### src/rtl/mul_shift_add_seq.sv
// mul_shift_add_seq
//   Fixed-latency radix-2 shift-and-add multiplier. Operands arrive serially
//   on data_in: multiplicand A on the accepted start cycle, multiplier B on
//   the next cycle. The datapath multiplies magnitudes and fixes up the sign
//   of the result at the end, so signed and unsigned modes share one adder.
//   A result takes WIDTH+2 cycles from start acceptance, independent of the
//   operand values.
//
// Ports
//   clk      : clock, rising edge
//   rst      : synchronous active-high reset
//   start    : request a multiply (honoured only while busy=0)
//   sgn      : 1 = two's-complement operands, 0 = unsigned (sampled with start)
//   data_in  : operand bus (A on the start cycle, B on the following cycle)
//   busy     : operation in flight (LOADB / CALC)
//   done     : one-cycle result strobe
//   product  : 2*WIDTH-bit registered result, held until the next result
//   ovf      : result does not fit in WIDTH bits (signed or unsigned sense)
module mul_shift_add_seq #(
    parameter int WIDTH = 16
) (
    input  logic                 clk,
    input  logic                 rst,
    input  logic                 start,
    input  logic                 sgn,
    input  logic [WIDTH-1:0]     data_in,
    output logic                 busy,
    output logic                 done,
    output logic [2*WIDTH-1:0]   product,
    output logic                 ovf
);

    localparam int CW = $clog2(WIDTH);
    localparam logic [WIDTH-1:0]   ONE_W  = WIDTH'(1);
    localparam logic [2*WIDTH-1:0] ONE_2W = (2*WIDTH)'(1);

    typedef enum logic [1:0] {
        S_IDLE,
        S_LOADB,
        S_CALC,
        S_DONE
    } state_t;

    state_t               state_q,   state_d;
    logic                 sgn_q,     sgn_d;
    logic                 sa_q,      sa_d;
    logic                 sb_q,      sb_d;
    logic [WIDTH-1:0]     mcand_q,   mcand_d;
    logic [WIDTH-1:0]     mplr_q,    mplr_d;
    logic [2*WIDTH-1:0]   acc_q,     acc_d;
    logic [CW-1:0]        cnt_q,     cnt_d;
    logic [2*WIDTH-1:0]   product_q, product_d;
    logic                 ovf_q,     ovf_d;

    // Magnitude of an operand; the most-negative value maps to 2^(WIDTH-1),
    // which is still representable as an unsigned WIDTH-bit value.
    function automatic logic [WIDTH-1:0] mag(input logic [WIDTH-1:0] v, input logic s);
        return (s && v[WIDTH-1]) ? (~v + ONE_W) : v;
    endfunction

    // Iteration index counts up while the counter counts down.
    logic [CW-1:0]        idx;
    logic [2*WIDTH-1:0]   addend;
    logic [2*WIDTH-1:0]   acc_sum;
    logic [2*WIDTH-1:0]   res;
    logic [WIDTH:0]       hi_s;
    logic                 ovf_res;

    assign idx     = CW'(WIDTH-1) - cnt_q;
    assign addend  = {{WIDTH{1'b0}}, mcand_q} << idx;
    assign acc_sum = acc_q + (mplr_q[0] ? addend : '0);
    assign res     = (sgn_q && (sa_q ^ sb_q)) ? (~acc_sum + ONE_2W) : acc_sum;
    // Signed fit: the top WIDTH+1 bits must all equal the result sign.
    assign hi_s    = res[2*WIDTH-1:WIDTH-1];
    assign ovf_res = sgn_q ? !((&hi_s) || !(|hi_s))
                           : (|res[2*WIDTH-1:WIDTH]);

    always_comb begin
        state_d   = state_q;
        sgn_d     = sgn_q;
        sa_d      = sa_q;
        sb_d      = sb_q;
        mcand_d   = mcand_q;
        mplr_d    = mplr_q;
        acc_d     = acc_q;
        cnt_d     = cnt_q;
        product_d = product_q;
        ovf_d     = ovf_q;

        case (state_q)
            S_IDLE, S_DONE: begin
                state_d = S_IDLE;
                if (start) begin
                    sgn_d   = sgn;
                    sa_d    = sgn && data_in[WIDTH-1];
                    mcand_d = mag(data_in, sgn);
                    state_d = S_LOADB;
                end
            end
            S_LOADB: begin
                mplr_d  = mag(data_in, sgn_q);
                sb_d    = sgn_q && data_in[WIDTH-1];
                acc_d   = '0;
                cnt_d   = CW'(WIDTH-1);
                state_d = S_CALC;
            end
            S_CALC: begin
                acc_d  = acc_sum;
                mplr_d = mplr_q >> 1;
                cnt_d  = cnt_q - CW'(1);
                if (cnt_q == '0) begin
                    product_d = res;
                    ovf_d     = ovf_res;
                    state_d   = S_DONE;
                end
            end
            default: state_d = S_IDLE;
        endcase
    end

    always_ff @(posedge clk) begin
        if (rst) begin
            state_q   <= S_IDLE;
            sgn_q     <= 1'b0;
            sa_q      <= 1'b0;
            sb_q      <= 1'b0;
            mcand_q   <= '0;
            mplr_q    <= '0;
            acc_q     <= '0;
            cnt_q     <= '0;
            product_q <= '0;
            ovf_q     <= 1'b0;
        end else begin
            state_q   <= state_d;
            sgn_q     <= sgn_d;
            sa_q      <= sa_d;
            sb_q      <= sb_d;
            mcand_q   <= mcand_d;
            mplr_q    <= mplr_d;
            acc_q     <= acc_d;
            cnt_q     <= cnt_d;
            product_q <= product_d;
            ovf_q     <= ovf_d;
        end
    end

    assign busy    = (state_q == S_LOADB) || (state_q == S_CALC);
    assign done    = (state_q == S_DONE);
    assign product = product_q;
    assign ovf     = ovf_q;

endmodule

### config.mk
export PLATFORM = ihp-sg13g2
export DESIGN_NAME = mul_shift_add_seq
export DESIGN_NICKNAME = d
export VERILOG_FILES = /design/src/rtl/mul_shift_add_seq.sv
export SDC_FILE = /design/constraint.sdc
export NUM_CORES = 1
export LEC_CHECK = 0
export BUFFER_PORTS_ARGS = -buffer_cell sg13g2_buf_1
export CAP_MARGIN = 20
export CORE_UTILIZATION = 45
export DETAILED_ROUTE_END_ITERATION = 8
export HOLD_SLACK_MARGIN = 0.12
export PLACE_DENSITY_LB_ADDON = 0.12
export SLEW_MARGIN = 20
export SYNTH_ARGS = -nofsm -noshare
export SYNTH_HDL_FRONTEND = slang
export SYNTH_SLANG_ARGS = --single-unit
### constraint.sdc
create_clock -name clk -period 3.86 [get_ports clk]
set_input_delay 0.386 -clock clk [delete_from_list [all_inputs] [get_ports clk]]
set_output_delay 0.386 -clock clk [all_outputs]
set_load 0.01 [all_outputs]
Yosys cells after proc, flatten, opt, wreduce, memory -nomap -nowiden
Index checks and enable logic that the tools add are counted.
{"block": "word_totals", "elab_cells": 50, "out_inout_bits": 35, "inputBits": 20, "register_bits": 106}
{"block": "op_classes", "muxes": 11, "bitwise": 3, "addsub": 5, "eq_ne": 4, "n_shift": 1, "reduce_logical": 16}
{"op": "two-way mux 32 bit", "n": 2}
{"op": "one-hot mux 32 bit (2 select lines)", "n": 1}
{"op": "adder 32 x 1 -> 32 bit, second input constant", "n": 1}
{"op": "adder 32 bit", "n": 1}
{"op": "two-way mux 16 bit", "n": 2}
{"op": "NOT 32 bit", "n": 1}
{"op": "one-hot mux 16 bit (2 select lines)", "n": 1}
{"op": "left shift 16 x 4 -> 32 bit", "n": 1}
{"op": "AND reduction 17 bit", "n": 1}
{"op": "OR reduction 17 bit", "n": 1}
{"op": "adder 16 x 1 -> 16 bit, second input constant", "n": 1}
{"op": "NOT 16 bit", "n": 1}
{"op": "OR reduction 16 bit", "n": 1}
{"op": "one-hot mux 4 bit (2 select lines)", "n": 1}
{"op": "one-hot mux 2 bit (3 select lines)", "n": 1}
{"op": "equality test 2 bit, second input constant", "n": 2}
{"op": "logical NOT 4 bit", "n": 1}
{"op": "AND reduction 2 bit", "n": 2}
{"op": "subtractor 4 x 1 -> 4 bit, second input constant", "n": 1}
{"op": "subtractor 4 bit, first input constant", "n": 1}
{"op": "logical AND 1 bit", "n": 3}
{"op": "equality test 2 x 1 -> 1 bit, second input constant", "n": 1}
{"op": "logical NOT 1 bit", "n": 2}
{"op": "logical NOT 2 bit", "n": 1}
{"op": "7 further kinds", "n": 9}

Longest topological paths before layout
Gate-level depths: netlist (run 1).
{"block": "depth", "depth_word": 12, "mapped_depth": 29, "ltp_nobuf": 18}

Worst setup path before layout (run 1)
No wires, ideal clock.
{"block": "synth_path", "path_type": "register to register", "from": "reg cnt_q[1]", "to": "reg ovf_q (netlist: ovf)", "path_stages_with_launch": 25, "t_required_ns": 3.737, "setup_ns": 0.123, "synth_period_minus_slack_ns": 3.270, "n_path_buf": 6, "path_slack_ns": 0.590, "arrival_ns": 3.147, "path_cell_list": "dfrbpq_1 -> buf_8 -> buf_16 -> mux2_2 -> mux4_1 -> a21o_1 -> buf_4 -> xor2_1 -> nand4_1 -> a221oi_1 -> buf_4 -> o21ai_1 -> buf_2 -> a21oi_1 -> xnor2_1 -> buf_1 -> or3_1 -> or4_1 -> a21oi_1 -> and4_1 -> a221oi_1 -> nor4_2 -> xnor2_1 -> and4_1 -> nor3_2"}
{"block": "synth_via", "elab_chain_cells": 12, "word_cells_on_any_way": 16, "classes_between": "3 x add/sub; 1 x shift; 3 x mux; 1 x bitwise; 8 x reduce/logical"}
{"element": "start: declaration", "line_no": "51", "text": "logic [CW-1:0] cnt_q, cnt_d;"}
{"element": "start signal: assignment", "line_no": "141", "text": "cnt_q <= cnt_d;"}
{"element": "subtractor 4 bit", "line_no": "69", "text": "assign idx = CW'(WIDTH-1) - cnt_q;"}
{"element": "left shift 16 x 4 -> 32 bit", "line_no": "70", "text": "assign addend = {{WIDTH{1'b0}}, mcand_q} << idx;"}
{"element": "two-way mux 32 bit", "line_no": "71", "text": "assign acc_sum = acc_q + (mplr_q[0] ? addend : '0);"}
{"element": "adder 32 bit", "line_no": "71"}
{"element": "NOT 32 bit", "line_no": "72", "text": "assign res = (sgn_q && (sa_q ^ sb_q)) ? (~acc_sum + ONE_2W) : acc_sum;"}
{"element": "adder 32 x 1 -> 32 bit", "line_no": "72"}
{"element": "two-way mux 32 bit", "line_no": "72"}
{"element": "OR reduction 17 bit", "line_no": "75", "text": "assign ovf_res = sgn_q ? !((&hi_s) || !(|hi_s))"}
{"element": "logical NOT 1 bit", "line_no": "75"}
{"element": "logical OR 1 bit", "line_no": "75"}
{"element": "logical NOT 1 bit", "line_no": "75"}
{"element": "two-way mux 1 bit", "line_no": "75"}
{"element": "end signal: assignment", "line_no": "143", "text": "ovf_q <= ovf_d;"}
{"element": "end: declaration", "line_no": "53", "text": "logic ovf_q, ovf_d;"}
Several ways; a longest one is shown, not always the timed one.
A chain may end at the register's enable or synchronous reset.

Worst setup path after layout (run 1)
Ends and elaborated chain as after synthesis.

==> results.cfg, run 1 <==
[finish]
antenna_cells = 0
nets = 1759
stdcell_count = 1743
area_growth_pct = 7.45
drive_gt1_frac = 0.0396
finalInstanceArea_mm2 = 0.0218

[worst_setup_path]
crit_end = ovf
cp-startpoint = cnt_q[1]
cp.required_ps = 4050
end_kind = flip-flop
r2r_setup_slack_ps = 240
regToRegEndpoint = ovf
path_class = flip-flop to flip-flop
crit_fanout = 8
start_kind = flip-flop
arrival_ps = 3810
reg2reg_depth = 20
r2r-start = cnt_q[1]

[placement]
gp_congestion = 0.507
io_buffers = 54
dp.final_hpwl_mm = 37.2
dp.cells = 1688
place_area_mm2 = 0.0207

[detailed_routing]
dr_wl_metal4_mm = 1.64
viasPerCell = 6.35
wl_metal3_mm = 21.8
dr.pass1.iters = 5
metal2_length_mm = 22.1
wl_per_cell_um = 26.1
wirelength_mm = 45.5
dr.max_layer_used = Metal5
drtAntennaViolNets = 0
drc = 0
drt_iter0_markers = 647
vias = 11076

[die]
die_w_um = 247
fp.coreArea_mm2 = 0.0440
tap_cells = 0
ios = 55
die-area_mm2 = 0.0611
rows = 55
die_y_um = 247
initial_core_util = 0.461

[global_routing]
antenna_found_initial = 0
grt.total_usage = 0.0978
grt_pass1_wl_mm = 70.8
grt_max_degree = 17
grt_overflow = 0
first_global_vias = 10936

[power_and_ir_drop]
ir_drop_mv = 4.78
power_leakage_nw = 1450
power.density_mw_per_mm2 = 155

[clocking]
cts_buffers = 17
clkTransAtPathRegs_ps = 30
root_buffer = buf_8
cts_tree = done
clock-sinks = 106
cts_htree_levels = 4
clk_latency_ps = 310
clockBufferDepth = 2

[sta]
slew_viol_final = 0
worst_pin_slew_ps = 782
min_period_over_period = 0.938
setup_viol = 0
drv_fanout = 1
final.setup_skew_ps = 9.33
max_freq_ghz = 0.276
slew_headroom = 0.688
period_needed_ps = 3620
hold_violations = 0

[yosys]
synth_cells = 1567
synth_area_mm2 = 0.0203
synth_warnings = 1
synth-seq-cells = 106
ys_seq_area_frac = 0.256
ys_types = 42
synth.avg_cell_area_um2 = 12.9

[flow_run]
max_cap_viol_count = 0

[status]
violations = fanout limit
run_status = complete, but fails checks

[worst_hold_path]
holdCritPathClass = flip-flop to flip-flop
==> final cells by class <==
type / count / area, µm²
multi-input combinational: 1205 / 12800
sequential: 106 / 5200
fill: 2781 / 22200
clock buffer: 17 / 749
tie: 106 / 769
inverter: 40 / 227
timing repair buffer: 263 / 2000
clock inverter: 6 / 32.7
==> cells by family (layout without fill, tap and decap cells) <==
logic type	Yosys count	count (layout)	share of synthesized area
compound gates	327	327	0.168
xor+xnor	116	116	0.0830
buf+inv	255	326	0.113
flops	106	106	0.256
mux	64	64	0.0783
other cells	1	106	0.000358
simple gates	698	698	0.301
==> timing repair <==
item                                    in CTS  in global routing
endpoints found under the setup margin       0                  6
setup buffers                                0                 32
hold buffers                                 0                  0
resized for setup                            0                 17
==> per-layer routing <==
layer,global-route usage,up-vias
Metal1,-,5699
Metal2,0.227,5102
Metal5,0,-
Metal3,0.169,273
Metal4,0.00128,2
==> sequential cells by signal, summed over array words and instances, names as in the netlist, 2 cells and up <==
| signal | flops |
|---|---|
| state_q | 2 |
| product | 32 |
| cnt_q | 4 |
| mcand_q | 16 |
| acc_q | 32 |
| mplr_q | 16 |
==> layout by cell type, fill, tap and decap left out, drive strengths merged <==
master  netlist  routed
a21o         22      22
a21oi       133     133
a221oi       50      50
a22oi        33      33
and2         46      46
and3         22      22
and4          8       8
buf         215     280
dfrbpq      106     106
inv          40      46
mux2         43      43
mux4         21      21
nand2       156     156
nand2b       27      27
nand3        54      54
nand3b        7       7
nand4        15      15
nor2        196     196
nor2b        39      39
nor3         72      72
nor4         21      21
o21ai        89      89
or2          17      17
or3           8       8
or4          10      10
tiehi         1     106
xnor2        73      73
xor2         43      43
==> worst min path at each step <==
stage	from	endpoint	slack [ps]	cells past startpoint
2_1_floorplan	mplr_q[15]	mplr_q[15]	270	2
3_3_place_gp	product[14]	product[14]	280	2
3_5_place_dp	product[1]	product[1]	290	2
4_1_cts	sgn	sgn_q	280	3
5_1_grt	sgn	sgn_q	300	3
6_report	product[12]	product[12]	290	2
==> power breakdown <==
group          switching (mW)  internal, mW
registers              0.0443          1.56
clock network           0.357         0.626
logic                   0.448         0.334
total                   0.849          2.52
==> critical path: stages (launching register included) <==
cell      delay [ps]
dfrbpq_2         220
buf_8            100
buf_1            140
mux4_1           240
nor2_1           120
nor2_1            90
a21oi_2          160
a221oi_1         200
or4_1            240
a221oi_1         190
and2_1           180
a21o_1           180
nand4_1          220
nor4_2           150
nand3b_1         210
o21ai_1          150
xor2_1           130
or4_1            220
or4_1            170
nor3_1           130
nor3_2            50
==> synth_stat cells (all sizes together) <==
cell type,number,area share
nand2b,27,0.012
dfrbpq,106,0.26
nand4,15,0.0081
nand2,156,0.056
and4,8,0.0057
nand3,54,0.024
buf,215,0.10
nand3b,7,0.0044
or2,17,0.0076
and2,46,0.021
nor3,72,0.034
and3,22,0.014
or4,10,0.0072
a22oi,33,0.018
xor2,43,0.031
a21o,22,0.014
or3,8,0.0050
mux4,21,0.039
o21ai,89,0.040
nor2,196,0.070
nor2b,39,0.018
tiehi,1,0.00036
nor4,21,0.014
inv,40,0.011
mux2,43,0.039
a21oi,133,0.061
xnor2,73,0.052
a221oi,50,0.036
==> through the flow <==
step / setup WS (ps) / hold slack [ps] / util / TNS, ps / power, mW
after CTS: 4.53 / 283 / 0.488 / 0 / 3.37
after floorplan: 590 / 274 / - / 0 / 2.24
final: 239 / 290 / 0.495 / 0 / 3.37
after detailed placement: 11.3 / 287 / 0.470 / 0 / 2.38
after global placement: 96.7 / 283 / 0.470 / 0 / 2.37
after global routing: -12.6 / 304 / 0.495 / -12.6 / 3.52
No activity file was read; power rests on OpenSTA's default activity.
==> inputs of run 2 (changes only) <==
ABC_AREA = 1   (was default)
==> run 2 against run 1 <==
Against the previous run: the run still ends with fanout limit unresolved; flip-flop and latch count unchanged; final cell count down 18%; sequential share of layout area up 6.7 points; critical path depth up 19; synthesized area down 28%; global-route usage down 1.6 points; fmax down 0.98%; worst hold slack better by 15 ps; critical path type unchanged; largest cell class unchanged; largest power group unchanged.
==> results.cfg, run 2 <==
[yosys]
synth-seq-cells = 106
synth_comb_area_leader = simple AND/OR/NAND/NOR gates
synthXorXnorAreaFrac = 0.0605
synth-compound-area-share = 0.177
synthTopCellsByCount = nand2_1 (281), a21oi_1 (135), nor2_1 (112)
synth-simple-area-share = 0.329
synth_top_area_frac = 0.355
synth_cells = 1200
synth.avg_cell_area_um2 = 12.2
synth_area_leaders = dfrbpq_1 (35%), nand2_1 (14%), a21oi_1 (8.4%), nor2_1 (5.6%), o21ai_1 (5.4%)
synth.most_common_cell = nand2_1
synthFlopType = dfrbpq_1
synth_mux_area_frac = 0.00124
yosysTopAreaCell = dfrbpq_1
ys_types = 32
synth_area_mm2 = 0.0146
synth_warnings = 1
ys_seq_area_frac = 0.355

[sta]
setup_tns_ps = 0
slew_headroom = 0.814
holdWs_ps = 305
hold_violations = 0
period_needed_ps = 3660
setup_viol = 0
drv_fanout = 1
max_freq_ghz = 0.274
rsz0062_at_grt = true
final.setup_skew_ps = 6.13
slew_viol_final = 0
min_period_over_period = 0.947
worst_pin_slew_ps = 467

[finish]
post-route-util = 0.531
nFillCells = 1989
drive_gt1_frac = 0.0783
mostFrequentLayoutCells = nand2_1 (264), buf_1 (149), a21oi_1 (132), inv_1 (111), nor2_1 (109)
seqCellArea_mm2 = 0.00520
multi_input_area_mm2 = 0.00842
area_growth_pct = 16.1
nets = 1447
antenna_cells = 0
final_common_cell = nand2_1
stdcell_count = 1431

[worst_setup_path]
crit_fanout = 8
crit_family = simple AND/OR/NAND/NOR gates
slowest_stage = dfrbpq_2
start_kind = flip-flop
crit_buf_inv = 6
cp.required_ps = 4040
end_kind = flip-flop
path_common_cell = nand2_2
arrival_ps = 3840
cpPeakStageDelay_ps = 250
path_class = flip-flop to flip-flop

[die]
initial_core_util = 0.458
die_w_um = 215
die_y_um = 215
die-area_mm2 = 0.0464
ios = 55
tap_cells = 0
rows = 47
fp.coreArea_mm2 = 0.0320

[detailed_routing]
drc = 0
drtAntennaViolNets = 0
wirelength_mm = 28.2
wl_per_cell_um = 19.7
viasPerCell = 5.44
dr.pass1.iters = 4
vias = 7781
drt_iter0_markers = 337

[power_and_ir_drop]
power.density_mw_per_mm2 = 182
power_mw = 3.09
ir_drop_mv = 4.84
power_leakage_nw = 986

[clocking]
root_buffer = buf_8
cts_tree = done
clock-sinks = 106
clk_latency_ps = 300
clockBufferDepth = 2
cts_htree_levels = 4
clkTransAtPathRegs_ps = 30
cts_buffers = 17
ctsHoldBuffers = 0

[flow_run]
max_cap_viol_count = 0

[placement]
io_buffers = 54
dp.cells = 1382
gp_congestion = 0.491
dp.final_hpwl_mm = 22.9

[global_routing]
grt_max_degree = 17
grt_pass1_wl_mm = 45.2
grt.total_usage = 0.0820
antenna_found_initial = 0
first_global_vias = 7782
grt_overflow = 0

[status]
violations = fanout limit
run_status = complete, but fails checks

[worst_hold_path]
holdCritPathClass = flip-flop to flip-flop
==> run 2: worst min-delay path, stage by stage (launching register included) <==
cell      delay, ps
dfrbpq_1        170
nand2_1          40
a21oi_1          60
==> run 2: final cells by class <==
type                            count  area share
Clock inverter                      6     0.00192
Multi-Input combinational cell    927       0.495
Inverter                          110      0.0362
Clock buffer                       17      0.0441
Tie cell                          106      0.0453
Timing Repair Buffer              159      0.0713
Sequential cell                   106       0.306
==> run 2: repair_timing <==
action                     4_1_cts  5_1_grt
setup buffers                    1       25
resized for setup                0       41
setup endpoints to repair        1        6
cloned                           0        0
pin swaps                        0       21
==> run 2: cell families after synthesis <==
| group | Yosys count |
|---|---|
| AOI/OAI and AO/OA | 268 |
| xor gates and xnor gates | 61 |
| buffers and inverters | 166 |
| DFF | 106 |
| muxes | 1 |
| other | 1 |
| and+or+nand+nor | 597 |
==> run 2: final timing paths <==
| path | depth (start not counted) | endpoint | slack (ps) | start |
|---|---|---|---|---|
| max | 39 | ovf | 200 | cnt_q[0] |
| min | 2 | acc_q[25] | 310 | acc_q[25] |
| max reg2reg | 39 | ovf | 200 | cnt_q[0] |
| min reg2reg | 2 | acc_q[25] | 310 | acc_q[25] |
==> run 2: per-layer routing <==
layer	vias up	wire, µm	global-route usage
Metal1	4320	-	-
Metal2	3351	15000	0.197
Metal3	110	12500	0.137
Metal4	0	687	0.000190
Metal5	-	0	0
==> run 2: report_power, final <==
part	total, mW	internal, mW	switching, mW
clock	0.957	0.626	0.331
combinational	0.518	0.184	0.334
sequential	1.61	1.58	0.0309
total	3.09	2.39	0.696
==> run 2: per-stage QoR <==
step	cell area, µm²	worst slack [ps]
floorplan	15400	569
global placement	15900	46.5
detailed placement	15900	11.4
CTS	16700	72.7
global route	17000	-135
finish	17000	204
==> inputs of run 3 (changes only) <==
CTS_CLUSTER_SIZE = 8   (was default)
MAX_ROUTING_LAYER = Metal4   (was default)
==> run 3 against run 2 <==
Against the previous run: the run still ends with fanout limit unresolved; critical path depth did not move; flip-flop and latch count unchanged; final cell count did not move; register-to-register slack about the same; clock skew fell by 0.66 ps.
==> results.cfg, run 3 (synthesis gave the netlist of run 2 again) <==
[sta]
final.setup_skew_ps = 5.48
holdWs_ps = 305
period_needed_ps = 3660
rsz0062_at_grt = true
slew_headroom = 0.815
max_freq_ghz = 0.273
drv_fanout = 1
slew_viol_final = 0
min_period_over_period = 0.947
setup_viol = 0
worst_pin_slew_ps = 464
hold_violations = 0

[clocking]
ctsHoldBuffers = 0
clk_latency_ps = 300
cts_htree_levels = 4
clkTransAtPathRegs_ps = 30
cts_tree = done
clockBufferDepth = 2
root_buffer = buf_8
clock-sinks = 106
cts_buffers = 17

[detailed_routing]
metal2_length_mm = 14.9
drt_iter0_markers = 346
vias = 7756
dr.pass1.iters = 4
wl_metal3_mm = 12.5
dr_wl_metal4_um = 719
wirelength_mm = 28.2
drtAntennaViolNets = 0
drc = 0
viasPerCell = 5.42
wl_per_cell_um = 19.7

[worst_hold_path]
hold_depth = 2
holdCritPathClass = flip-flop to flip-flop
min_from = acc_q[25]
min_delay_worst_endpoint = acc_q[25]

[status]
run_status = complete, but fails checks
violations = fanout limit

[worst_setup_path]
cp-startpoint = cnt_q[0]
regToRegEndpoint = ovf
slowest_stage = dfrbpq_2
r2r_setup_slack_ps = 200
start_kind = flip-flop
reg2reg_depth = 39
cpPeakStageDelay_ps = 250
cp.required_ps = 4040
crit_family = simple AND/OR/NAND/NOR gates
end_kind = flip-flop
path_common_cell = nand2_2
r2r-start = cnt_q[0]
crit_buf_inv = 6
arrival_ps = 3840
path_class = flip-flop to flip-flop
crit_fanout = 8

[finish]
antenna_cells = 0
final_common_cell = nand2_1
drive_gt1_frac = 0.0783
finalInstanceArea_mm2 = 0.0170
mostFrequentLayoutCells = nand2_1 (264), buf_1 (149), a21oi_1 (132), inv_1 (111), nor2_1 (109)
area_growth_pct = 16.1
stdcell_count = 1431
post-route-util = 0.531
nets = 1447

[placement]
gp_congestion = 0.609
io_buffers = 54
dp.final_hpwl_mm = 22.9
place_area_mm2 = 0.0159
dp.cells = 1382

[die]
die_y_um = 215
fp.coreArea_mm2 = 0.0320
rows = 47
ios = 55
initial_core_util = 0.458
die_w_um = 215
die-area_mm2 = 0.0464
tap_cells = 0

[power_and_ir_drop]
power_leakage_nw = 986
ir_drop_mv = 4.81
power.density_mw_per_mm2 = 182
power_mw = 3.09

[global_routing]
grt.total_usage = 0.113
antenna_found_initial = 0
grt_pass1_wl_mm = 45.2
first_global_vias = 7833
grt_max_degree = 17
grt_overflow = 0

[flow_run]
max_cap_viol_count = 0
==> run 3: worst max-delay path by stage <==
stage | to | cells after the start
floorplan | ovf | 39
global placement | ovf | 39
detailed placement | ovf | 36
CTS | ovf | 40
global route | ovf | 40
finish | ovf | 39
==> run 3: worst register-to-register path, delay by kind of cell, from the launching register on <==
kind                   cells  stage delay [ps]
AND/OR/NAND/NOR           26             1910
buffers and inverters      6              550
AO/OA/AOI/OAI              4              340
XOR/XNOR                   2              300
flip-flops                 1              250
multiplexers               1              150
==> run 3: timing repair <==
action	CTS	global route
pin swaps	0	21
setup buffers	1	25
gates resized for setup	0	41
endpoints found under the hold margin	0	0
setup endpoints to repair	1	6
==> run 3: final cells by class <==
cell class	instances	area (µm²)
inverters	110	615
tie cells	106	769
flip-flops and latches	106	5200
repair buffers	159	1210
clock inverters	6	32.7
clock buffers	17	749
multi-input cells	927	8420
fillers	1989	15000
==> run 3: routing by layer <==
metal,global-route usage,vias to the layer above,part of all wire
Metal5,-,-,0
Metal4,0.000190,0,0.026
Metal3,0.137,99,0.44
Metal2,0.196,3336,0.53
Metal1,-,4321,-
==> run 3: report_power, final <==
part / switching [mW] / internal [mW]
clock network: 0.329 / 0.625
registers: 0.0312 / 1.58
logic: 0.334 / 0.184
==> run 3: through the flow <==
stage          setup TNS [ps]  setup WS (ps)
3_3_place_gp                0           46.5
6_report                    0            204
2_1_floorplan               0            569
5_1_grt                  -213           -129
3_5_place_dp                0           11.4
4_1_cts                     0           72.7
